This design was run with modified .lib files in place of the original ASAP7 PDK's. Gate delays, capacitances and power were changed (see the excerpt below), so these are not the results of the original ASAP7. The PDK's .lef, .gds and wire RC files are unchanged.

[config.mk]
export PLATFORM = asap7
export DESIGN_NAME = grey_seg_mux
export DESIGN_NICKNAME = d
export VERILOG_FILES = /design/src/rtl/grey_seg_pkg.sv /design/src/rtl/grey_dec.sv /design/src/rtl/grey_seg_mux.sv
export SDC_FILE = /design/constraint.sdc
export NUM_CORES = 1
export LEC_CHECK = 0
export BUFFER_PORTS_ARGS = -buffer_cell BUFx2_ASAP7_75t_R
export CORE_UTILIZATION = 60
export CORNER = WC
export CTS_CLUSTER_DIAMETER = 5
export CTS_CLUSTER_SIZE = 28
export DETAILED_ROUTE_END_ITERATION = 8
export PLACE_DENSITY = 0.82
export SLEW_MARGIN = 20
export SYNTH_ARGS = -nofsm -noshare
export SYNTH_HDL_FRONTEND = slang
export SYNTH_HIERARCHICAL = 1
export SYNTH_MINIMUM_KEEP_SIZE = 0
export SYNTH_SLANG_ARGS = --single-unit
export WC_NLDM_LIB_FILES = /design/modified/asap7sc7p5t_AO_RVT_SS_nldm_211120.lib /design/modified/asap7sc7p5t_INVBUF_RVT_SS_nldm_220122.lib /design/modified/asap7sc7p5t_OA_RVT_SS_nldm_211120.lib /design/modified/asap7sc7p5t_SIMPLE_RVT_SS_nldm_211120.lib /design/modified/asap7sc7p5t_SEQ_RVT_SS_nldm_220123.lib
[constraint.sdc]
# times in ps, capacitances in fF
create_clock -name i_clk -period 640 [get_ports i_clk]
set_clock_uncertainty 15 [all_clocks]
set_input_delay 64 -clock i_clk [delete_from_list [all_inputs] [get_ports i_clk]]
set_output_delay 64 -clock i_clk [all_outputs]
set_load 2 [all_outputs]
[src/rtl/grey_seg_pkg.sv]
// grey_seg_pkg
//   Shared types and constants for the grey-code 7-segment display stage:
//   scan FSM states, error cause codes, segment patterns (active-high,
//   [0]=a .. [6]=g), the ten legal 5-bit grey codes, and small helpers for
//   BCD-to-segment mapping and per-digit step legality.
package grey_seg_pkg;

    typedef enum logic [1:0] {
        SHOW_ONES = 2'd0,
        BLANK_A   = 2'd1,
        SHOW_TENS = 2'd2,
        BLANK_B   = 2'd3
    } scan_state_e;

    typedef enum logic [1:0] {
        ERR_NONE = 2'b00,
        ERR_CODE = 2'b01,
        ERR_STEP = 2'b10
    } err_code_e;

    localparam logic [6:0] SEG_0     = 7'h3F;
    localparam logic [6:0] SEG_1     = 7'h06;
    localparam logic [6:0] SEG_2     = 7'h5B;
    localparam logic [6:0] SEG_3     = 7'h4F;
    localparam logic [6:0] SEG_4     = 7'h66;
    localparam logic [6:0] SEG_5     = 7'h6D;
    localparam logic [6:0] SEG_6     = 7'h7D;
    localparam logic [6:0] SEG_7     = 7'h07;
    localparam logic [6:0] SEG_8     = 7'h7F;
    localparam logic [6:0] SEG_9     = 7'h6F;
    localparam logic [6:0] SEG_E     = 7'h79;
    localparam logic [6:0] SEG_BLANK = 7'h00;

    localparam logic [4:0] GREY_0 = 5'b00000;
    localparam logic [4:0] GREY_1 = 5'b00001;
    localparam logic [4:0] GREY_2 = 5'b00011;
    localparam logic [4:0] GREY_3 = 5'b00010;
    localparam logic [4:0] GREY_4 = 5'b00110;
    localparam logic [4:0] GREY_5 = 5'b00100;
    localparam logic [4:0] GREY_6 = 5'b01100;
    localparam logic [4:0] GREY_7 = 5'b01000;
    localparam logic [4:0] GREY_8 = 5'b11000;
    localparam logic [4:0] GREY_9 = 5'b10000;

    // Any nibble outside 0..9 renders as 'E'.
    function automatic logic [6:0] bcd_to_seg(input logic [3:0] d);
        logic [6:0] s;
        case (d)
            4'd0:    s = SEG_0;
            4'd1:    s = SEG_1;
            4'd2:    s = SEG_2;
            4'd3:    s = SEG_3;
            4'd4:    s = SEG_4;
            4'd5:    s = SEG_5;
            4'd6:    s = SEG_6;
            4'd7:    s = SEG_7;
            4'd8:    s = SEG_8;
            4'd9:    s = SEG_9;
            default: s = SEG_E;
        endcase
        return s;
    endfunction

    // A digit may hold or advance by one, wrapping 9 -> 0.
    function automatic logic step_ok(input logic [3:0] prev, input logic [3:0] cur);
        logic [3:0] nxt;
        nxt = (prev == 4'd9) ? 4'd0 : prev + 4'd1;
        return (cur == prev) || (cur == nxt);
    endfunction

endpackage

[src/rtl/grey_dec.sv]
// grey_dec
//   Combinational 5-bit grey code to BCD decoder for one display digit.
//   Ports:
//     i_code   in  5  grey code from the counter
//     o_valid  out 1  high when i_code is one of the ten legal codes
//     o_bcd    out 4  decoded digit 0..9, 4'hF when invalid
module grey_dec
    import grey_seg_pkg::*;
(
    input  logic [4:0] i_code,
    output logic       o_valid,
    output logic [3:0] o_bcd
);

    always_comb begin
        o_valid = 1'b1;
        o_bcd   = 4'hF;
        case (i_code)
            GREY_0:  o_bcd = 4'd0;
            GREY_1:  o_bcd = 4'd1;
            GREY_2:  o_bcd = 4'd2;
            GREY_3:  o_bcd = 4'd3;
            GREY_4:  o_bcd = 4'd4;
            GREY_5:  o_bcd = 4'd5;
            GREY_6:  o_bcd = 4'd6;
            GREY_7:  o_bcd = 4'd7;
            GREY_8:  o_bcd = 4'd8;
            GREY_9:  o_bcd = 4'd9;
            default: begin
                o_valid = 1'b0;
                o_bcd   = 4'hF;
            end
        endcase
    end

endmodule

[src/rtl/grey_seg_mux.sv]
// grey_seg_mux
//   Display stage for a two-digit grey-code counter. Registers the ones/tens
//   codes, decodes them to BCD, drives a time-multiplexed 2-digit 7-segment
//   display with blanking between digit slots, and flags illegal codes or
//   illegal count steps with a sticky error.
//   Parameters:
//     REFRESH_DIV   cycles each digit is lit per slot (>=2)
//     BLANK_CYCLES  dark cycles between slots (>=1)
//   Ports:
//     i_clk       in  1  clock, rising edge
//     i_rst       in  1  asynchronous active-high reset
//     i_ones      in  5  ones digit grey code
//     i_tens      in  5  tens digit grey code
//     o_seg       out 7  segments, active-high, [0]=a .. [6]=g
//     o_dig       out 2  digit enable: 01 ones, 10 tens, 00 blank
//     o_bcd       out 8  {tens_bcd, ones_bcd}, 4'hF for an invalid digit
//     o_err       out 1  sticky error
//     o_err_code  out 2  first error cause: 00 none, 01 code, 10 step
//   Build option:
//     GREY_SEG_LZB_EN  blank the tens digit when it is a valid zero
module grey_seg_mux
    import grey_seg_pkg::*;
#(
    parameter int REFRESH_DIV  = 1000,
    parameter int BLANK_CYCLES = 4
) (
    input  logic       i_clk,
    input  logic       i_rst,
    input  logic [4:0] i_ones,
    input  logic [4:0] i_tens,
    output logic [6:0] o_seg,
    output logic [1:0] o_dig,
    output logic [7:0] o_bcd,
    output logic       o_err,
    output logic [1:0] o_err_code
);

    localparam int CNT_MAX = (REFRESH_DIV > BLANK_CYCLES) ? REFRESH_DIV : BLANK_CYCLES;
    localparam int CNT_W   = (CNT_MAX > 1) ? $clog2(CNT_MAX) : 1;
    localparam logic [CNT_W-1:0] REF_LAST = CNT_W'(REFRESH_DIV - 1);
    localparam logic [CNT_W-1:0] BLK_LAST = CNT_W'(BLANK_CYCLES - 1);

    // Capture and checking state
    logic [4:0]  ones_q, tens_q;
    logic        cap_vld_q;
    logic        primed_q;
    logic [3:0]  prev_ones_q, prev_tens_q;
    logic        prev_ones_vld_q, prev_tens_vld_q;
    logic [7:0]  bcd_q;
    logic        err_q;
    err_code_e   err_code_q;

    // Scan state
    scan_state_e state_q;
    logic [CNT_W-1:0] cnt_q;
    logic [6:0]  seg_q, seg_d;
    logic [1:0]  dig_q, dig_d;

    logic        ones_vld, tens_vld;
    logic [3:0]  ones_bcd, tens_bcd;
    logic        code_bad, step_bad;
    logic [CNT_W-1:0] slot_last;

    grey_dec u_dec_ones (
        .i_code  (ones_q),
        .o_valid (ones_vld),
        .o_bcd   (ones_bcd)
    );

    grey_dec u_dec_tens (
        .i_code  (tens_q),
        .o_valid (tens_vld),
        .o_bcd   (tens_bcd)
    );

    // cap_vld_q keeps the reset contents of the capture registers out of
    // the checker, so the first real sample after reset is the one that
    // primes it rather than being step-checked against 00000.
    always_comb begin
        code_bad = 1'b0;
        step_bad = 1'b0;
        if (cap_vld_q) begin
            code_bad = !ones_vld || !tens_vld;
            if (primed_q) begin
                step_bad = (ones_vld && prev_ones_vld_q && !step_ok(prev_ones_q, ones_bcd)) ||
                           (tens_vld && prev_tens_vld_q && !step_ok(prev_tens_q, tens_bcd));
            end
        end
    end

    always_ff @(posedge i_clk or posedge i_rst) begin
        if (i_rst) begin
            ones_q          <= '0;
            tens_q          <= '0;
            cap_vld_q       <= 1'b0;
            primed_q        <= 1'b0;
            prev_ones_q     <= '0;
            prev_tens_q     <= '0;
            prev_ones_vld_q <= 1'b0;
            prev_tens_vld_q <= 1'b0;
            bcd_q           <= '0;
            err_q           <= 1'b0;
            err_code_q      <= ERR_NONE;
        end else begin
            ones_q    <= i_ones;
            tens_q    <= i_tens;
            cap_vld_q <= 1'b1;
            bcd_q     <= {tens_bcd, ones_bcd};
            if (cap_vld_q) begin
                primed_q <= 1'b1;
                // Invalid codes never become the reference for the next step.
                if (ones_vld) begin
                    prev_ones_q     <= ones_bcd;
                    prev_ones_vld_q <= 1'b1;
                end
                if (tens_vld) begin
                    prev_tens_q     <= tens_bcd;
                    prev_tens_vld_q <= 1'b1;
                end
            end
            if (!err_q && (code_bad || step_bad)) begin
                err_q      <= 1'b1;
                err_code_q <= code_bad ? ERR_CODE : ERR_STEP;
            end
        end
    end

    // Outputs are registered from the current state, so o_dig trails the
    // state by one cycle and each slot is visible for exactly N cycles.
    always_comb begin
        seg_d     = SEG_BLANK;
        dig_d     = 2'b00;
        slot_last = BLK_LAST;
        case (state_q)
            SHOW_ONES: begin
                dig_d     = 2'b01;
                seg_d     = ones_vld ? bcd_to_seg(ones_bcd) : SEG_E;
                slot_last = REF_LAST;
            end
            SHOW_TENS: begin
                dig_d     = 2'b10;
                seg_d     = tens_vld ? bcd_to_seg(tens_bcd) : SEG_E;
`ifdef GREY_SEG_LZB_EN
                if (tens_vld && (tens_bcd == 4'd0)) begin
                    seg_d = SEG_BLANK;
                end
`else
`endif
                slot_last = REF_LAST;
            end
            default: begin
                dig_d     = 2'b00;
                seg_d     = SEG_BLANK;
                slot_last = BLK_LAST;
            end
        endcase
    end

    always_ff @(posedge i_clk or posedge i_rst) begin
        if (i_rst) begin
            state_q <= SHOW_ONES;
            cnt_q   <= '0;
            seg_q   <= '0;
            dig_q   <= '0;
        end else begin
            seg_q <= seg_d;
            dig_q <= dig_d;
            if (cnt_q == slot_last) begin
                cnt_q <= '0;
                case (state_q)
                    SHOW_ONES: state_q <= BLANK_A;
                    BLANK_A:   state_q <= SHOW_TENS;
                    SHOW_TENS: state_q <= BLANK_B;
                    default:   state_q <= SHOW_ONES;
                endcase
            end else begin
                cnt_q <= cnt_q + CNT_W'(1);
            end
        end
    end

    assign o_seg      = seg_q;
    assign o_dig      = dig_q;
    assign o_bcd      = bcd_q;
    assign o_err      = err_q;
    assign o_err_code = err_code_q;

endmodule

[asap7_excerpts/config.mk]
# From asap7/config.mk (excerpt)
# A value set with ?= is a default, which the design's own settings replace.
export DONT_USE_CELLS          = *x1p*_ASAP7* *xp*_ASAP7*
export DONT_USE_CELLS          += SDF* ICG*
export MIN_ROUTING_LAYER       ?= M2
export MIN_CLK_ROUTING_LAYER   ?= M4
export MAX_ROUTING_LAYER       ?= M7
[asap7_excerpts/tech.lef]
# From asap7/lef/asap7_tech_1x_201209.lef (excerpt)
LAYER M1
  TYPE ROUTING ;
  DIRECTION VERTICAL ;
  PITCH 0.036 ;
  WIDTH 0.018 ;
END M1
LAYER M2
  TYPE ROUTING ;
  DIRECTION HORIZONTAL ;
  WIDTH 0.018 ;
  PITCH 0.045 0.036 ;
END M2
LAYER M3
  TYPE ROUTING ;
  DIRECTION VERTICAL ;
  PITCH 0.036 ;
  WIDTH 0.018 ;
END M3
LAYER M4
  TYPE ROUTING ;
  DIRECTION HORIZONTAL ;
  PITCH 0.048 ;
  WIDTH 0.024 ;
END M4
LAYER M5
  TYPE ROUTING ;
  DIRECTION VERTICAL ;
  PITCH 0.048 ;
  WIDTH 0.024 ;
END M5
LAYER M6
  TYPE ROUTING ;
  DIRECTION HORIZONTAL ;
  PITCH 0.064 ;
  WIDTH 0.032 ;
END M6
LAYER M7
  TYPE ROUTING ;
  DIRECTION VERTICAL ;
  PITCH 0.064 ;
  WIDTH 0.032 ;
  TYPE ROUTING ;
  DIRECTION VERTICAL ;
END M7
# From asap7/lef/asap7sc7p5t_28_R_1x_220121a.lef (excerpt)
SITE asap7sc7p5t
  CLASS CORE ;
  SIZE 0.054 BY 0.270 ;
END asap7sc7p5t
[asap7_excerpts/setRC.tcl]
# From asap7/setRC.tcl (excerpt)
# Resistance in kohm and capacitance in fF, per um of wire. Final timing uses extracted values instead.
set_layer_rc -layer M2 -resistance 4.62311E-02 -capacitance 1.84542E-01
set_layer_rc -layer M3 -resistance 3.63251E-02 -capacitance 1.53955E-01
set_layer_rc -layer M4 -resistance 2.03083E-02 -capacitance 1.89434E-01
set_layer_rc -layer M5 -resistance 1.93005E-02 -capacitance 1.71593E-01
set_layer_rc -layer M6 -resistance 1.18619E-02 -capacitance 1.76146E-01
set_layer_rc -layer M7 -resistance 1.25311E-02 -capacitance 1.47030E-01
set_wire_rc -signal -resistance 3.23151E-02 -capacitance 1.73323E-01
set_wire_rc -clock -resistance 5.13971E-02 -capacitance 1.44549E-01
[asap7_excerpts/modified/cells.lib]
/* modified .lib: these are not the original PDK's values */
/* Excerpt of the modified library that the flow read. Cells: for some kinds of gate, the type with
   the most instances after synthesis of run 1. It also covers part of the worst setup path after
   synthesis of run 1. Some of that path's arcs have their delay table, with only the index points
   near the path's slews and loads. Where several tables fit an arc's edges, the slowest sets its
   delay; tables that set no delay on this path are left out. Further tables are examples, with
   their first few index points only. All files have the units and conditions of the first. Other
   cells, attributes and tables are omitted. */
/* /design/modified/asap7sc7p5t_AO_RVT_SS_nldm_211120.lib (modified) */
library (asap7sc7p5t_AO_RVT_SS_nldm_211120) {
  delay_model : table_lookup;
  capacitive_load_unit (1,ff);
  leakage_power_unit : "1pW";
  time_unit : "1ps";
  voltage_unit : "1V";
  nom_voltage : 0.63;
  lu_table_template (delay_template_7x7_x1) {
    variable_1 : input_net_transition;
    variable_2 : total_output_net_capacitance;
  }
  power_lut_template (power_template_7x7_x1) {
    variable_1 : input_transition_time;
    variable_2 : total_output_net_capacitance;
  }
  cell (AO21x1_ASAP7_75t_R) {
    area : 0.08748;
    leakage_power () {
      value : 3095.41;
    }
    pin (Y) {
      direction : output;
      function : "(A1 * A2) + (B)";
      internal_power () {
        related_pin : "B";
        when : "(!A1 * !A2)";
        rise_power (power_template_7x7_x1) {
          index_1 ("5, 10");
          index_2 ("0.72, 1.44, 2.88");
          values ( \
            "0.163483, 0.168846, 0.172945", \
            "0.158748, 0.164318, 0.168804" \
          );
        }
      }
    }
    pin (A1) {
      direction : input;
      capacitance : 0.499071;
    }
    pin (A2) {
      direction : input;
      capacitance : 0.512404;
    }
    pin (B) {
      direction : input;
      capacitance : 0.513267;
    }
  }
  cell (AOI22x1_ASAP7_75t_R) {
    area : 0.1458;
    pin (Y) {
      direction : output;
      function : "(!A1 * !B1) + (!A1 * !B2) + (!A2 * !B1) + (!A2 * !B2)";
      timing () {
        related_pin : "B1";
        timing_sense : negative_unate;
        timing_type : combinational;
        when : "(!A1 * A2 * B2)";
        cell_rise (delay_template_7x7_x1) {
          index_1 ("10, 20");
          index_2 ("1.44, 2.88, 5.76");
          values ( \
            "15.2152, 20.9892, 32.4901", \
            "16.8774, 22.6527, 34.1883" \
          );
        }
      }
    }
    pin (A1) {
      direction : input;
      capacitance : 0.958026;
    }
    pin (A2) {
      direction : input;
      capacitance : 1.08843;
    }
    pin (B1) {
      direction : input;
      capacitance : 0.874094;
    }
    pin (B2) {
      direction : input;
      capacitance : 1.0072;
    }
  }
}
/* /design/modified/asap7sc7p5t_INVBUF_RVT_SS_nldm_220122.lib (modified) */
library (asap7sc7p5t_INVBUF_RVT_SS_nldm_211120) {
  lu_table_template (delay_template_7x7_x1) {
    variable_1 : input_net_transition;
    variable_2 : total_output_net_capacitance;
  }
  cell (BUFx2_ASAP7_75t_R) {
    area : 0.0729;
    leakage_power () {
      value : 3470.06;
    }
    pin (Y) {
      direction : output;
      function : "A";
      timing () {
        related_pin : "A";
        timing_sense : positive_unate;
        timing_type : combinational;
        cell_fall (delay_template_7x7_x1) {
          index_1 ("10, 20, 40");
          index_2 ("2.88, 5.76, 11.52, 23.04");
          values ( \
            "34.3141, 42.3041, 56.9252, 85.3021", \
            "37.9831, 45.9623, 60.6093, 89.0155", \
            "45.092, 53.0394, 67.5346, 95.8745" \
          );
        }
      }
    }
    pin (A) {
      direction : input;
      capacitance : 0.53689;
    }
  }
  cell (INVx1_ASAP7_75t_R) {
    area : 0.04374;
    leakage_power () {
      value : 1152.67;
    }
    pin (Y) {
      direction : output;
      function : "!A";
      timing () {
        related_pin : "A";
        timing_sense : negative_unate;
        timing_type : combinational;
        cell_rise (delay_template_7x7_x1) {
          index_1 ("20, 40");
          index_2 ("0.72, 1.44, 2.88");
          values ( \
            "13.0806, 17.2248, 25.2114", \
            "17.3442, 23.0705, 31.739" \
          );
        }
      }
    }
    pin (A) {
      direction : input;
      capacitance : 0.659793;
    }
  }
}
/* /design/modified/asap7sc7p5t_OA_RVT_SS_nldm_211120.lib (modified) */
library (asap7sc7p5t_OA_RVT_SS_nldm_211120) {
  lu_table_template (delay_template_7x7_x1) {
    variable_1 : input_net_transition;
    variable_2 : total_output_net_capacitance;
  }
  cell (OA21x2_ASAP7_75t_R) {
    area : 0.10206;
    leakage_power () {
      value : 3743.52;
    }
    pin (Y) {
      direction : output;
      function : "(A1 * B) + (A2 * B)";
      timing () {
        related_pin : "A1";
        timing_sense : positive_unate;
        timing_type : combinational;
        cell_rise (delay_template_7x7_x1) {
          index_1 ("20, 40");
          index_2 ("1.44, 2.88");
          values ( \
            "25.3301, 29.4935", \
            "30.0399, 34.1887" \
          );
        }
      }
    }
    pin (A1) {
      direction : input;
      capacitance : 0.579696;
    }
    pin (A2) {
      direction : input;
      capacitance : 0.613504;
    }
    pin (B) {
      direction : input;
      capacitance : 0.600717;
    }
  }
}
/* /design/modified/asap7sc7p5t_SIMPLE_RVT_SS_nldm_211120.lib (modified) */
library (asap7sc7p5t_SIMPLE_RVT_SS_nldm_211120) {
  lu_table_template (delay_template_7x7_x1) {
    variable_1 : input_net_transition;
    variable_2 : total_output_net_capacitance;
  }
  power_lut_template (power_template_7x7_x1) {
    variable_1 : input_transition_time;
    variable_2 : total_output_net_capacitance;
  }
  cell (AND2x2_ASAP7_75t_R) {
    area : 0.08748;
    pin (Y) {
      direction : output;
      function : "(A * B)";
      timing () {
        related_pin : "A";
        timing_sense : positive_unate;
        timing_type : combinational;
        cell_fall (delay_template_7x7_x1) {
          index_1 ("20, 40");
          index_2 ("1.44, 2.88, 5.76");
          values ( \
            "32.8093, 37.2758, 44.8137", \
            "39.7727, 44.2225, 51.79" \
          );
        }
      }
    }
    pin (A) {
      direction : input;
      capacitance : 0.456446;
    }
    pin (B) {
      direction : input;
      capacitance : 0.500196;
    }
  }
  cell (AND3x1_ASAP7_75t_R) {
    area : 0.08748;
    leakage_power () {
      value : 2156.15;
    }
    pin (Y) {
      direction : output;
      function : "(A * B * C)";
    }
    pin (A) {
      direction : input;
      capacitance : 0.559641;
    }
    pin (B) {
      direction : input;
      capacitance : 0.521356;
    }
    pin (C) {
      direction : input;
      capacitance : 0.52055;
    }
  }
  cell (MAJx2_ASAP7_75t_R) {
    area : 0.13122;
    leakage_power () {
      value : 4305.04;
    }
    pin (Y) {
      direction : output;
      function : "(A * B) + (A * C) + (B * C)";
      timing () {
        related_pin : "A";
        timing_sense : positive_unate;
        timing_type : combinational;
        cell_rise (delay_template_7x7_x1) {
          index_1 ("5, 10");
          index_2 ("1.44, 2.88, 5.76");
          values ( \
            "33.9297, 40.2315, 51.1443", \
            "35.5619, 41.8461, 52.7722" \
          );
        }
      }
    }
    pin (A) {
      direction : input;
      capacitance : 0.667056;
    }
    pin (B) {
      direction : input;
      capacitance : 1.25548;
    }
    pin (C) {
      direction : input;
      capacitance : 1.05915;
    }
  }
  cell (NAND2x1_ASAP7_75t_R) {
    area : 0.08748;
    leakage_power () {
      value : 1030.1;
    }
    pin (Y) {
      direction : output;
      function : "(!A) + (!B)";
      timing () {
        related_pin : "A";
        timing_sense : negative_unate;
        timing_type : combinational;
        cell_rise (delay_template_7x7_x1) {
          index_1 ("5, 10, 20");
          index_2 ("0.72, 1.44");
          values ( \
            "9.96349, 13.1228", \
            "11.0579, 14.2443", \
            "13.4127, 16.5797" \
          );
        }
      }
    }
    pin (A) {
      direction : input;
      capacitance : 1.16537;
    }
    pin (B) {
      direction : input;
      capacitance : 1.1648;
    }
  }
  cell (NOR2x1_ASAP7_75t_R) {
    area : 0.08748;
    leakage_power () {
      value : 1623.04;
    }
    pin (Y) {
      direction : output;
      function : "(!A * !B)";
      timing () {
        related_pin : "A";
        timing_sense : negative_unate;
        timing_type : combinational;
        cell_rise (delay_template_7x7_x1) {
          index_1 ("5, 10, 20");
          index_2 ("0.72, 1.44, 2.88");
          values ( \
            "9.34295, 12.4585, 18.6216", \
            "10.4365, 13.5751, 19.7636", \
            "12.3295, 15.4916, 21.7177" \
          );
        }
      }
    }
    pin (A) {
      direction : input;
      capacitance : 0.911999;
    }
    pin (B) {
      direction : input;
      capacitance : 0.926984;
    }
  }
  cell (OR3x1_ASAP7_75t_R) {
    area : 0.08748;
    leakage_power () {
      value : 1526.21;
    }
    pin (Y) {
      direction : output;
      function : "(A) + (B) + (C)";
    }
    pin (A) {
      direction : input;
      capacitance : 0.499753;
    }
    pin (B) {
      direction : input;
      capacitance : 0.464922;
    }
    pin (C) {
      direction : input;
      capacitance : 0.465396;
    }
  }
  cell (OR5x1_ASAP7_75t_R) {
    area : 0.11664;
    pin (Y) {
      direction : output;
      function : "(A) + (B) + (C) + (D) + (E)";
      timing () {
        related_pin : "C";
        timing_sense : positive_unate;
        timing_type : combinational;
        cell_fall (delay_template_7x7_x1) {
          index_1 ("5, 10");
          index_2 ("0.72, 1.44, 2.88");
          values ( \
            "58.4911, 64.6632, 74.4007", \
            "59.3993, 65.5622, 75.3105" \
          );
        }
      }
    }
    pin (A) {
      direction : input;
      capacitance : 0.439583;
    }
    pin (B) {
      direction : input;
      capacitance : 0.395612;
    }
    pin (C) {
      direction : input;
      capacitance : 0.394207;
    }
    pin (D) {
      direction : input;
      capacitance : 0.395371;
    }
    pin (E) {
      direction : input;
      capacitance : 0.42922;
    }
  }
  cell (TIEHIx1_ASAP7_75t_R) {
    area : 0.04374;
    leakage_power () {
      value : 1.69278;
    }
    pin (H) {
      direction : output;
      function : "1";
    }
  }
  cell (XNOR2x2_ASAP7_75t_R) {
    area : 0.16038;
    leakage_power () {
      value : 4034.35;
    }
    pin (Y) {
      direction : output;
      function : "(A * B) + (!A * !B)";
      timing () {
        related_pin : "A";
        timing_sense : positive_unate;
        timing_type : combinational;
        when : "B";
        cell_rise (delay_template_7x7_x1) {
          index_1 ("5, 10");
          index_2 ("1.44, 2.88, 5.76");
          values ( \
            "22.5581, 26.7212, 33.9144", \
            "23.4943, 27.6589, 34.8527" \
          );
        }
      }
      internal_power () {
        related_pin : "B";
        when : "!A";
        rise_power (power_template_7x7_x1) {
          index_1 ("5, 10, 20");
          index_2 ("1.44, 2.88, 5.76");
          values ( \
            "0.398519, 0.404205, 0.409709", \
            "0.394872, 0.400439, 0.405964", \
            "0.391275, 0.396874, 0.402426" \
          );
        }
      }
    }
    pin (A) {
      direction : input;
      capacitance : 1.13676;
    }
    pin (B) {
      direction : input;
      capacitance : 1.08208;
    }
  }
}
/* /design/modified/asap7sc7p5t_SEQ_RVT_SS_nldm_220123.lib (modified) */
library (asap7sc7p5t_SEQ_RVT_SS_nldm_220123) {
  lu_table_template (delay_template_7x7) {
    variable_1 : input_net_transition;
    variable_2 : total_output_net_capacitance;
  }
  power_lut_template (passive_power_template_7x1) {
    variable_1 : input_transition_time;
  }
  cell (DFFASRHQNx1_ASAP7_75t_R) {
    area : 0.37908;
    leakage_power () {
      value : 7688.43;
    }
    pin (QN) {
      direction : output;
      function : "IQN";
      timing () {
        related_pin : "CLK";
        timing_sense : non_unate;
        timing_type : rising_edge;
        cell_fall (delay_template_7x7) {
          index_1 ("5, 10");
          index_2 ("0.72, 1.44, 2.88");
          values ( \
            "51.421, 57.407, 66.4922", \
            "52.5935, 58.593, 67.68" \
          );
        }
      }
    }
    pin (CLK) {
      direction : input;
      capacitance : 0.577196;
      internal_power () {
        when : "(!D * !RESETN * !SETN * !QN)";
        rise_power (passive_power_template_7x1) {
          index_1 ("5, 10");
          values ( \
            "0.258967, 0.257049" \
          );
        }
      }
    }
    pin (D) {
      direction : input;
      capacitance : 0.701989;
    }
    pin (RESETN) {
      direction : input;
      capacitance : 0.936353;
    }
    pin (SETN) {
      direction : input;
      capacitance : 1.36513;
    }
    ff (IQN,IQNN) {
      clear : "!SETN";
      clocked_on : "CLK";
      next_state : "!D";
      preset : "!RESETN";
    }
  }
}
(results with the modified .lib)
# ---- Word-level counts from Yosys, hierarchy flattened
# Memory sizes are Yosys's and may differ from the RTL's.
# Index checks and enable logic that the tools add are counted.
dict set report totals {
  register_bits 54
  mem_bits_ro 224
  in_bits 12
  output_inout_bits 20
  elab_cells 87
  mem_count 2
}
# name depth width read_ports rd_ports_with_merged_regs write_ports line_no
set memory_table {}
lappend memory_table {{(no name shown)} 16 7 1 0 0 grey_seg_pkg.sv:48} ;# case (d)
lappend memory_table {{(no name shown)} 16 7 1 0 0 grey_seg_pkg.sv:48}
dict set report op_classes {
  n_addsub 3
  n_eq_ne 27
  mux 17
  n_reduce_logical 23
}
# operator n
set ops {}
lappend ops {{$pmux W4 S10} 2}
lappend ops {{$eq A5 B2 Y1 const B} 4}
lappend ops {{$eq A5 B3 Y1 const B} 4}
lappend ops {{$eq A5 B4 Y1 const B} 4}
lappend ops {{$eq A5 B5 Y1 const B} 4}
lappend ops {{$mux W10} 2}
lappend ops {{$reduce_or A10 Y1} 2}
lappend ops {{$eq A4 B4 Y1} 4}
lappend ops {{$mux W7} 2}
lappend ops {{$pmux W7 S2} 1}
lappend ops {{$add A10 B1 Y10 const B} 1}
lappend ops {{$eq A10 B10 Y1} 1}
lappend ops {{$eq A5 B1 Y1 const B} 2}
lappend ops {{$logic_not A5 Y1} 2}
lappend ops {{$add A4 B1 Y4 const B} 2}
lappend ops {{$eq A4 B4 Y1 const B} 2}
lappend ops {{$mux W4} 2}
lappend ops {{$pmux W2 S3} 1}
lappend ops {{$logic_and A1 B1 Y1} 5}
lappend ops {{$logic_not A1 Y1} 5}
lappend ops {{$logic_or A1 B1 Y1} 5}
lappend ops {{$mux W1} 5}
lappend ops {{$pmux W2 S2} 1}
lappend ops {{$reduce_and A2 Y1} 2}
lappend ops {{other kinds (5)} 5}

# ---- Depth between registers and ports, before layout
# Gate-level depths: netlist of run 1.
dict set report depth {
  word_depth 11
  ltp_mapped 11
  depth_no_buf 10
}

# ---- Cells and area by module
# The synthesis of run 1 kept the hierarchy.
# module n_inst cells_each area_per_inst_um2 seq_area_each_um2
set by_module_without_submodules {}
lappend by_module_without_submodules {grey_seg_mux 1 274 39.905 20.470}
lappend by_module_without_submodules {grey_dec 2 25 2.362 0.000}

# ---- Worst setup path before layout of run 1
# Ideal clock, no wire load.
dict set report synth_timing {
  kind {register to register}
  startpoint {reg tens_q[2]}
  endpoint {reg err_code_q[0] (netlist: o_err_code[0])}
  setup_ps 21.2
  arrival_time_ps 419.4
  setup_slack_ps 184.4
  path_stages_with_launch 12
  n_path_buf 2
  synth_period_minus_slack_ps 455.6
  cell_sequence {DFFASRHQNx1 > INVx1 > BUFx6f > INVx3 > OR5x1 > OA211x2 > BUFx2 > AND2x2 > OR5x1 > AND3x1 > AOI22x1 > OA21x2}
}
dict set report synth_between {
  elab_chain_len 11
  word_cells_on_any_way 28
  cone_classes {11 x eq/ne; 6 x mux; 11 x reduce/logical}
}
# element line_no
set synth_rtl {}
lappend synth_rtl {{start: declaration} grey_seg_mux.sv:44} ;# logic [4:0] ones_q, tens_q;
lappend synth_rtl {{start signal: assignment} grey_seg_mux.sv:106} ;# tens_q <= i_tens;
lappend synth_rtl {{$eq A5 B5 Y1, or another cell as far along} grey_dec.sv:18} ;# case (i_code)
lappend synth_rtl {{$pmux W4 S10 *} grey_dec.sv:18}
lappend synth_rtl {{net tens_bcd[0]} grey_seg_mux.sv:60} ;# logic [3:0] ones_bcd, tens_bcd;
lappend synth_rtl {{$eq A4 B4 Y1} grey_seg_pkg.sv:68} ;# return (cur == prev) || (cur == nxt);
lappend synth_rtl {{$logic_or A1 B1 Y1 *} grey_seg_pkg.sv:68}
lappend synth_rtl {{$logic_not A1 Y1 *} grey_seg_mux.sv:86} ;# (tens_vld && prev_tens_vld_q && !step_ok(prev_tens_q, tens_bcd));
lappend synth_rtl {{$logic_and A1 B1 Y1 *} grey_seg_mux.sv:86}
lappend synth_rtl {{$logic_or A1 B1 Y1 *} grey_seg_mux.sv:85} ;# step_bad = (ones_vld && prev_ones_vld_q && !step_ok(prev_ones_q, ones_bcd)) ||
lappend synth_rtl {{$mux W1 *} grey_seg_mux.sv:84} ;# if (primed_q) begin
lappend synth_rtl {{$mux W1 *} grey_seg_mux.sv:82} ;# if (cap_vld_q) begin
lappend synth_rtl {{$logic_or A1 B1 Y1 *} grey_seg_mux.sv:121} ;# if (!err_q && (code_bad || step_bad)) begin
lappend synth_rtl {{$logic_and A1 B1 Y1 *} grey_seg_mux.sv:121}
lappend synth_rtl {{end signal: assignment} grey_seg_mux.sv:123} ;# err_code_q <= code_bad ? ERR_CODE : ERR_STEP;
lappend synth_rtl {{end: declaration} grey_seg_mux.sv:51} ;# err_code_e err_code_q;
# Mark *: on every way through the listed nets, which the timed path passes. The rest lies on a longest branch.
# A chain may end at the register's enable or synchronous reset.

# ---- Worst setup path in the final report of run 1
dict set report layout_timing {
  startpoint {reg ones_q[2]}
  endpoint {reg err_code_q[0] (netlist: o_err_code[0])}
}
dict set report layout_between {
  elab_chain_len 11
  word_cells_on_any_way 28
  cone_classes {11 x eq/ne; 6 x mux; 11 x reduce/logical}
}
# element line_no
set layout_rtl {}
lappend layout_rtl {{start: declaration} grey_seg_mux.sv:44}
lappend layout_rtl {{start signal: assignment} grey_seg_mux.sv:105} ;# ones_q <= i_ones;
lappend layout_rtl {{$eq A5 B5 Y1, or another cell as far along} grey_dec.sv:18}
lappend layout_rtl {{$pmux W4 S10 *} grey_dec.sv:18}
lappend layout_rtl {{net ones_bcd[0]} grey_seg_mux.sv:60}
lappend layout_rtl {{$eq A4 B4 Y1} grey_seg_pkg.sv:68}
lappend layout_rtl {{$logic_or A1 B1 Y1 *} grey_seg_pkg.sv:68}
lappend layout_rtl {{$logic_not A1 Y1 *} grey_seg_mux.sv:85}
lappend layout_rtl {{$logic_and A1 B1 Y1 *} grey_seg_mux.sv:85}
lappend layout_rtl {{$logic_or A1 B1 Y1 *} grey_seg_mux.sv:85}
lappend layout_rtl {{$mux W1 *} grey_seg_mux.sv:84}
lappend layout_rtl {{$mux W1 *} grey_seg_mux.sv:82}
lappend layout_rtl {{$logic_or A1 B1 Y1 *} grey_seg_mux.sv:121}
lappend layout_rtl {{$logic_and A1 B1 Y1 *} grey_seg_mux.sv:121}
# Marks and branches as above.

# ---- Cells and area after synthesis of run 1, for the excerpt's cell types
# lib_cell n total_area_um2
set synth_cell_usage {}
lappend synth_cell_usage {INVx1 63 2.756}
lappend synth_cell_usage {DFFASRHQNx1 54 20.470}
lappend synth_cell_usage {AO21x1 32 2.799}
lappend synth_cell_usage {OA21x2 20 2.041}
lappend synth_cell_usage {XNOR2x2 19 3.047}
lappend synth_cell_usage {OR3x1 17 1.487}
lappend synth_cell_usage {NAND2x1 14 1.225}
lappend synth_cell_usage {BUFx2 13 0.948}
lappend synth_cell_usage {AND3x1 12 1.050}
lappend synth_cell_usage {NOR2x1 8 0.700}
lappend synth_cell_usage {OR5x1 6 0.700}
lappend synth_cell_usage {AND2x2 5 0.437}
lappend synth_cell_usage {AOI22x1 3 0.437}
lappend synth_cell_usage {MAJx2 2 0.262}
lappend synth_cell_usage {TIEHIx1 1 0.044}
lappend synth_cell_usage {{other types (12)} 55 6.226}
lappend synth_cell_usage {{all cells} 324 44.629}

# ---- Worst setup path after synthesis of run 1, arc by arc
# Ideal clock, no wire load.
dict set report synth_launch {
  kind {register to register}
  launch_clk_at_ps 0.0
}
# lib_cell arc edge_in_out input_slew_ps load_fF cell_delay_ps
set synth_arcs {}
lappend synth_arcs {DFFASRHQNx1 {CLK -> QN} {rise -> fall} 0.0 0.66 49.7}
lappend synth_arcs {INVx1 {A -> Y} {fall -> rise} 21.9 1.19 16.3}
lappend synth_arcs {BUFx6f {A -> Y} {rise -> rise} 20.1 6.90 31.5}
lappend synth_arcs {INVx3 {A -> Y} {rise -> fall} 22.8 0.89 9.0}
lappend synth_arcs {OR5x1 {C -> Y} {fall -> fall} 8.2 0.41 56.4}
lappend synth_arcs {OA211x2 {B -> Y} {fall -> fall} 19.7 1.23 40.7}
lappend synth_arcs {BUFx2 {A -> Y} {fall -> fall} 16.9 6.37 46.4}
lappend synth_arcs {AND2x2 {A -> Y} {fall -> fall} 38.8 1.34 39.1}
lappend synth_arcs {OR5x1 {B -> Y} {fall -> fall} 14.4 0.51 54.8}
lappend synth_arcs {AND3x1 {C -> Y} {fall -> fall} 20.7 0.87 26.9}
lappend synth_arcs {AOI22x1 {B1 -> Y} {fall -> rise} 13.6 2.90 21.7}
lappend synth_arcs {OA21x2 {A1 -> Y} {rise -> rise} 35.5 0.70 26.9}
dict set report synth_path_end {
  arrival_time_ps 419.4
  required_time_ps 603.8
  setup_slack_ps 184.4
}

(results with the modified .lib)
==> results of run 1 <==
[worst max path at each step]
stage                    from       endpoint  slack (ps)
floorplan           tens_q[2]  o_err_code[0]         184
global placement    ones_q[2]  o_err_code[0]         187
detailed placement  ones_q[2]  o_err_code[0]         183
CTS                 ones_q[2]  o_err_code[0]         168
global route        ones_q[2]  o_err_code[0]         153
finish              ones_q[2]  o_err_code[0]         169
[logic make-up after synthesis]
group | count (synthesis) | share of synthesized area (%)
fa+ha+maj | 2 | 0.588
other cells | 1 | 0.0980
simple gates | 85 | 17.5
buf+inv | 82 | 9.80
flops | 54 | 45.9
xor+xnor | 24 | 8.62
compound gates | 76 | 17.5
[what timing repair did]
| action | 4_1_cts | 5_1_grt |
|---|---|---|
| gates resized for setup | 0 | 0 |
| hold endpoints to repair | 22 | 9 |
| hold buffers | 23 | 9 |
[critical path, cell delays in order (launching register included)]
cell,delay [ps]
DFFASRHQNx1,68
INVx1,51
INVx3,17
OR5x1,59
OA211x2,62
AND2x2,44
OR5x1,57
AND3x1,28
AOI22x1,23
OA21x2,28
[report_power, final]
part	switching (mW)	leakage (nW)	internal, mW
registers	0.00372	270	0.0812
clock network	0.0301	18.5	0.0146
logic	0.0247	570	0.0386
total	0.0586	858	0.134
[registers in the layout, indices dropped and copies added, names as in the netlist, 2 cells and up]
name         flops
o_err_code       2
prev_tens_q      4
ones_q           5
prev_ones_q      4
cnt_q           10
state_q          2
o_dig            2
o_seg            7
tens_q           5
o_bcd            8
[placed cells by master, fill, tap and decap left out]
cell         instances
OR2x2               11
OR4x1                9
AND2x2               5
INVx1               62
AND2x4               1
AO22x1               5
AND3x1              12
BUFx2               68
INVx5                1
OAI21x1              8
OA21x2              20
NAND2x1             14
OA211x2              6
OR3x1               17
AND4x1               2
BUFx12f              1
XOR2x2               5
TIEHIx1             55
NOR2x1               8
INVx3                4
BUFx6f               1
OR5x1                6
AO32x1               2
XNOR2x2             19
AO21x1              32
AOI22x1              3
DFFASRHQNx1         54
MAJx2                2
BUFx16f              1
[cell type report]
cell class | instances | area, sq um | share of cell area (%)
clock buffers | 6 | 0.510 | 0.959
multi-input cells | 187 | 19.7 | 37.1
well taps | 62 | 1.81 | 3.40
inverters | 65 | 2.93 | 5.51
clock inverters | 2 | 0.175 | 0.329
repair buffers | 65 | 5.18 | 9.73
flip-flops and latches | 54 | 20.5 | 38.5
tie cells | 55 | 2.41 | 4.52
[per-layer routing]
layer | track usage [%] | vias up
M7 | 0 | -
M6 | 0 | 0
M5 | 2.38 | 0
M4 | 2.36 | 29
M3 | 17.7 | 137
M2 | 16.8 | 1678
M1 | - | 1216
==> results_dict.tcl, run 1 <==
set metrics [dict create \
    outcome "completed" \
    rsz0062_at_grt "false" \
    die-area_sq_um 113 \
    htree_levels 2 \
    post_drt_wl_per_cell_um 1.44 \
    cts_buffers 5 \
    area_growth_pct 19.2 \
    setup_slack_ps 169 \
    seq_area_frac_synth_pct 45.9 \
    clk_pin_slew_ps 92 \
    dr.pass1.iters 4 \
    fin_nets 445 \
    drtIter0Drc 57 \
    grt_start_max_net_pins 24 \
    cellPowerDensity_nw_per_um2 3640 \
    place_ws_ps 183 \
    die_w_um 10.6 \
    grt_overflow 0 \
    fin_cells 496 \
    tightest_slew_ps 136 \
    worst-endpoint-arrival_ps 536 \
    max_freq_mhz 2120 \
    peakVddDrop_mv 1.19 \
    yosysMostFrequentCell "INVx1" \
    gp_congestion 0.520 \
    synth_flop_cell "DFFASRHQNx1" \
    coreArea_sq_um 71.9 \
    num_rows 31 \
    synth.area.top_cells "DFFASRHQNx1, XNOR2x2, AO21x1" \
    period_needed_ps 471 \
    start_kind "flip-flop" \
    nFillCells 372 \
    r2r_cells 9 \
    dp_cells 456 \
    crit_type "flip-flop to flip-flop" \
    syn_inst 324 \
    finalPower_mw 0.194 \
    yosys_warnings 34 \
    clk_latency_ps 98 \
    grt_pass1_vias 2818 \
    clockBufferDepth 2 \
    async_reset_ff_share_pct 100 \
    wl_um 716 \
    synth_top_area_share_pct 45.9 \
    die_y_um 10.6 \
    route.vias.total 3060 \
    setup_violations 0 \
    place_area_sq_um 50.2 \
    relSlewSlack_pct 57.3 \
    vias_per_cell 6.17 \
    synth.avg_cell_area_sq_um 0.138 \
    synth_common_cells "INVx1, DFFASRHQNx1, AO21x1" \
    top_layer_used "M5" \
    dr_wl_m4_um 50 \
    r2r_slack_ps 169 \
    postRouteAntennaNets 0 \
    numPortBuffers 31 \
    end_kind "flip-flop" \
    setup_tns_ps 0 \
    hpwl_um 500 \
    holdWs_ps 24.7 \
    regToRegEndpoint "o_err_code[0]" \
    grtUsageTotal_pct 8.09 \
    ios 32 \
    grt_pass1_wl_um 1200 \
    cts_tree "built" \
    cts_setup_buffers 0 \
    fin_crit_sh_pct 73.6 \
    synth_cell_type_count 27 \
    p_leak_nw 858 \
    drv_slew 0 \
    syn_area_sq_um 44.6 \
    ys_ff_latch 54 \
    clock_tree.root_cell "BUFx2" \
    drive_gt1_share_pct 33.4 \
    fin_area_sq_um 53.2 \
    hp-class "input pin to asynchronous set/reset pin" \
    diodes 0 \
    max_cap_viol_count 0 \
    initial_core_util_pct 62.1 \
    reg2reg_from "ones_q[2]" \
    wl_m3_um 389 \
    synth_top_area_cell "DFFASRHQNx1" \
    cts.sinks 54 \
    drc_errors 0 \
    drt-m2-wl_um 255 \
    final_core_util_pct 74.1 \
    worstPathMaxFanout 12 \
    hold_viol 0 \
    critPathRequiredTime_ps 705 \
]
Power figures use the tool's default switching activity.
==> run 2, diff against run 1 <==
ABC_AREA = 1   (was default)
CORE_UTILIZATION = 54   (was 60)
PLACE_DENSITY = 0.78   (was 0.82)
clock period = 400 ps   (was 640 ps; I/O delays follow)
(results with the modified .lib)
==> run 2 against run 1 <==
Compared with the run above:
- count of clock-buffer cells in the layout increased by 1
- routed wire length increased by 8.5%
- combinational power increased by 120%
- sequential share of layout area decreased by 3.5 points
- worst setup slack got worse by 150 ps
- clock power increased by 80%
- via count increased by 3.3%
- synthesized cell count increased by 11%
- critical path depth increased by 2
- register-to-register slack got worse by 150 ps
- critical endpoint is now o_seg[3]
==> results_dict.tcl, run 2 <==
set metrics [dict create \
    period_needed_ps 383 \
    seq_area_frac_synth_pct 42.8 \
    cts.sinks 54 \
    synth-xor-area-share_pct 7.72 \
    cts_tree "built" \
    syn_area_sq_um 47.8 \
    die_w_um 11.4 \
    setup_violations 0 \
    hp-class "input pin to flip-flop" \
    yosys_warnings 34 \
    synth_compound_area_share_pct 17.3 \
    yosysMostFrequentCell "INVx1" \
    ys_ff_latch 54 \
    worstPathMaxFanout 7 \
    crit_type "flip-flop to flip-flop" \
    drive_gt1_share_pct 29.9 \
    cellPowerDensity_nw_per_um2 6380 \
    grt_start_max_net_pins 22 \
    die_y_um 11.4 \
    synth-adder-area-share_pct 0 \
    rsz0062_at_grt "false" \
    synth.avg_cell_area_sq_um 0.133 \
    ios 32 \
    setup_tns_ps 0 \
    synth_cell_type_count 32 \
    reg2reg_from "tens_q[0]" \
    gp_congestion 0.536 \
    num_rows 34 \
    end_kind "flip-flop" \
    final_cell_mix "BUFx2, INVx1, NOR2x1, TIEHIx1, DFFASRHQNx1" \
    final_common_cell "BUFx2" \
    synth_common_cells "INVx1, NOR2x1, DFFASRHQNx1" \
    cts_buffers 5 \
    initial_core_util_pct 55.7 \
    holdPathStages 4 \
    synth_top_area_share_pct 42.8 \
    worst-endpoint-arrival_ps 441 \
    place_area_sq_um 55.3 \
    route.vias.total 3161 \
    r2r_cells 11 \
    max_freq_mhz 2610 \
    peakVddDrop_mv 2.23 \
    r2r_slack_ps 17 \
    outcome "completed" \
    postRouteAntennaNets 0 \
    synth_comb_area_leader "simple AND/OR/NAND/NOR gates" \
    hold_viol 0 \
    clock_tree.root_cell "BUFx2" \
    drv_slew 0 \
    p_leak_nw 937 \
    largest_register "cnt_q" \
    vias_per_cell 5.69 \
    diodes 0 \
    max_cap_viol_count 0 \
    wl_um 777 \
    async_reset_ff_share_pct 100 \
    tightest_slew_ps 102 \
    die-area_sq_um 130 \
    grt_pass1_vias 3109 \
    area_growth_pct 22.6 \
    regToRegEndpoint "o_seg[3]" \
    clk_pin_slew_ps 87 \
    dr.pass1.iters 2 \
    grt_overflow 0 \
    start_kind "flip-flop" \
    coreArea_sq_um 85.8 \
    synth_flop_cell "DFFASRHQNx1" \
    syn_inst 359 \
    synth_simple_gate_area_share_pct 23.2 \
    grtUsageTotal_pct 7.55 \
    post_drt_wl_per_cell_um 1.40 \
    grt_pass1_wl_um 1330 \
    hpwl_um 612 \
    fin_area_sq_um 58.6 \
    synth_top_area_cell "DFFASRHQNx1" \
    drc_errors 0 \
    largest_reg_flops 10 \
    min-delay-start "i_tens[4]" \
    cts_setup_buffers 0 \
    fin_nets 500 \
    clockBufferDepth 2 \
    relSlewSlack_pct 68.0 \
    numPortBuffers 31 \
    htree_levels 2 \
    synth.area.top_cells "DFFASRHQNx1, NOR2x1, INVx1" \
    critPathRequiredTime_ps 459 \
    clk_latency_ps 95 \
    fin_crit_sh_pct 95.7 \
    whs_endpoint "tens_q[4]" \
    drtIter0Drc 48 \
]
[run 2: cell types whose count changed after synthesis, moves of 13 or more]
cell	before	now
NOR2x1	8	57
NAND2x1	14	34
OR3x1	17	2
AOI21x1	0	17
INVx1	63	76
OA21x2	20	7
[run 2: timing repair]
action | 4_1_cts | 5_1_grt
setup endpoints to repair | 0 | 4
hold endpoints to repair | 26 | 0
gates resized for setup | 0 | 11
hold buffers | 32 | 0
[run 2: worst max-delay path, stage by stage (launching register included)]
cell	delay (ps)
DFFASRHQNx1	67
INVx1	27
NOR2x1	20
INVx1	23
AO21x1	28
NAND2x2	17
BUFx3	41
OA211x2	45
OA21x2	20
AO21x1	20
AND2x2	27
INVx1	10
[run 2: how the worst max path moves through the flow]
stage	start	endpoint	slack, ps	depth (start not counted)
after global placement	tens_q[4]	o_seg[3]	25	11
final	tens_q[0]	o_seg[3]	17	11
after detailed placement	ones_q[2]	o_err_code[1]	19	12
after global routing	tens_q[0]	o_err	0.3	14
after floorplan	ones_q[4]	o_seg[3]	9	13
after CTS	ones_q[2]	o_err_code[1]	4	12
[run 2: cell type report]
type | instances | area [sq um]
Fill cell | 457 | 27.1
Sequential cell | 54 | 20.5
Tap cell | 68 | 1.98
Tie cell | 55 | 2.41
Inverter | 82 | 3.92
Multi-Input combinational cell | 216 | 23.0
Clock buffer | 7 | 0.831
Timing Repair Buffer | 74 | 5.96
[run 2: routing by layer]
layer  vias to the layer above  GRT usage [%]  wire length (um)
M1                        1298              -                 -
M2                        1697           14.7               256
M3                         142           17.9               444
M4                          24           1.77                53
M5                           0           1.93                22
M6                           0              0                 0
M7                           -              0                 0
[run 2: cells by family (layout without fill, tap and decap cells)]
group           Yosys count  count (layout)
flops                    54              54
simple gates            115             115
compound gates           78              78
xor+xnor                 23              23
other cells               1              55
buf+inv                  88             163
[run 2: per-stage QoR]
| stage | hold slack [ps] | util, % | power [mW] | worst slack, ps | instances |
|---|---|---|---|---|---|
| 2_1_floorplan | 12.9 | - | 0.274 | 9.31 | 413 |
| 3_3_place_gp | 35.5 | 63.8 | 0.289 | 25.3 | 515 |
| 3_5_place_dp | 35.8 | 64.5 | 0.292 | 19.0 | 517 |
| 4_1_cts | 5.49 | 68.2 | 0.375 | 3.52 | 556 |
| 5_1_grt | 2.60 | 68.3 | 0.386 | 0.291 | 556 |
| 6_report | 8.71 | 68.3 | 0.374 | 17.3 | 556 |
[run 2: where the power goes]
| group | internal (mW) | switching, mW | leakage (nW) | total [mW] |
|---|---|---|---|---|
| registers | 0.138 | 0.0126 | 262 | 0.151 |
| logic | 0.0748 | 0.0670 | 648 | 0.142 |
| clock network | 0.0345 | 0.0461 | 26.9 | 0.0806 |
| total | 0.248 | 0.126 | 937 | 0.374 |
==> run 3, diff against run 2 <==
CAP_MARGIN = 30   (was default)
CORE_UTILIZATION = 60   (was 54)
MAX_ROUTING_LAYER = M5   (was default)
PLACE_DENSITY = 0.82   (was 0.78)
clock period = 489 ps   (was 400 ps; I/O delays follow)
(results with the modified .lib)
==> run 3 against run 2 <==
Compared with the run above:
- hold slack better by 1.6 ps
- sequential share of layout area rose by 0.56 points
- highest routed layer unchanged
- cell count is 2.0% lower
- critical path depth rose by 2
- total power down 18%
- worst setup slack improved by 27 ps
- via count fell by 0.79%
- count of clock-buffer cells in the layout did not move
- sequential power is 18% lower
- critical path type unchanged
- largest power group unchanged
==> results_dict.tcl, run 3 (synthesis gave the netlist of run 2 again) <==
set metrics [dict create \
    clock_tree.root_cell "BUFx2" \
    period_needed_ps 445 \
    vias_per_cell 5.75 \
    critPathMostFrequentCell "INVx1" \
    grt_pass1_wl_um 1290 \
    clk_pin_slew_ps 90 \
    fin_cells 545 \
    final_common_cell "INVx1" \
    dp_cells 503 \
    largest_reg_flops 10 \
    numPortBuffers 31 \
    outcome "completed" \
    setup_tns_ps 0 \
    fin_nets 492 \
    crit_chain "INVx1 > NOR2x2 > AOI22x1 > NAND2x2 > NAND2x2 > INVx1 > XOR2x2 > NOR2x1 > AOI21x1 > INVx1 > AOI21x1 > OAI21x1 > NAND2x1" \
    dr_wl_m4_um 44 \
    setup_violations 0 \
    dr.pass1.iters 3 \
    post_cts_resized 0 \
    top_layer_used "M5" \
    cts_buffers 5 \
    finalPower_mw 0.306 \
    drive_gt1_share_pct 26.6 \
    critPathBufInv 3 \
    hpwl_um 586 \
    largest_register "cnt_q" \
    crit_type "flip-flop to flip-flop" \
    grt_overflow 0 \
    initial_core_util_pct 62.5 \
    route.vias.total 3136 \
    post_drt_wl_per_cell_um 1.38 \
    final_cell_mix "INVx1, BUFx2, NOR2x1, TIEHIx1, DFFASRHQNx1" \
    clk_latency_ps 96 \
    num_rows 32 \
    grt_pass1_vias 2984 \
    peakVddDrop_mv 2.12 \
    die_w_um 10.9 \
    cts_tree "built" \
    relSlewSlack_pct 66.1 \
    max_freq_mhz 2250 \
    multi_input_area_sq_um 23.0 \
    critPathRequiredTime_ps 550 \
    fin_crit_sh_pct 91.0 \
    rsz0062_at_grt "false" \
    crit_family "simple AND/OR/NAND/NOR gates" \
    worstPathMaxFanout 10 \
    hp-class "input pin to asynchronous set/reset pin" \
    drv_slew 0 \
    ctsHoldBuffers 30 \
    wl_m3_um 425 \
    postRouteAntennaNets 0 \
    gp_congestion 0.586 \
    critPathMaxStageDelay_ps 68 \
    final_core_util_pct 75.4 \
    area_growth_pct 20.7 \
    drc_errors 0 \
    worst-endpoint-arrival_ps 506 \
    wl_um 754 \
    drt-m2-wl_um 264 \
    max_cap_viol_count 0 \
    slowest_stage "DFFASRHQNx1" \
    coreArea_sq_um 76.5 \
    p_leak_nw 904 \
    register_area_sq_um 20.5 \
    cts.sinks 54 \
    ios 32 \
    diodes 0 \
    hold_viol 0 \
    end_kind "flip-flop" \
    htree_levels 2 \
    cellPowerDensity_nw_per_um2 5310 \
    nFillCells 405 \
    tightest_slew_ps 108 \
    start_kind "flip-flop" \
    drtIter0Drc 51 \
    grt_start_max_net_pins 51 \
    die_y_um 10.9 \
    die-area_sq_um 119 \
    clockBufferDepth 2 \
    cts_setup_buffers 0 \
    grtUsageTotal_pct 10.4 \
]
## run 3: changes by cell type in the layout (fill, tap and decap cells not counted), sizes merged
cell	delta
BUF	-8
INV	+1
## run 3: where the power goes
group | total, mW | switching (mW) | internal, mW | leakage, nW
clock | 0.0684 | 0.0393 | 0.0291 | 27.6
combinational | 0.114 | 0.0541 | 0.0593 | 614
sequential | 0.124 | 0.0102 | 0.113 | 262
## run 3: final timing paths
path                            cells past startpoint              to  slack [ps]       from
max in group asynchronous                           6  prev_ones_q[0]         323      i_rst
worst max-delay path                               13           o_err          44  tens_q[2]
worst min register to register                      1        primed_q          34   primed_q
min in group i_clk                                  4       tens_q[3]          16  i_tens[3]
worst min-delay path                                4       ones_q[1]          10      i_rst
worst max register to register                     13           o_err          44  tens_q[2]
## run 3: final cells by class
class                   instances  share of cell area, %
multi-input cells             216                   39.9
repair buffers                 66                   9.12
well taps                      64                   3.23
clock inverters                 1                  0.177
clock buffers                   7                   1.36
tie cells                      55                   4.17
flip-flops and latches         54                   35.5
inverters                      82                   6.52
## run 3: worst reg2reg max path, stage delays in order (launching register included)
cell and delay, ps:
DFFASRHQNx1 68, INVx1 38, NOR2x2 27, AOI22x1 54, NAND2x2 37, NAND2x2 30, INVx1 34, XOR2x2 42
NOR2x1 10, AOI21x1 15, INVx1 14, AOI21x1 13, OAI21x1 15, NAND2x1 13
## run 3: routing by layer
metal | up-vias | track usage, %
M1 | 1283 | -
M2 | 1719 | 16.3
M3 | 112 | 18.7
M4 | 22 | 1.86
M5 | 0 | 1.76
M6 | 0 | -
M7 | - | -
## run 3: per-stage QoR
step	hold WS, ps	area, sq um	worst slack (ps)
after floorplan	21.8	50.2	98.3
after global placement	35.3	53.9	71.5
after detailed placement	36.3	53.9	61.5
after CTS	8.66	57.0	47.1
after global routing	8.02	57.7	29.2
final	10.4	57.7	43.8
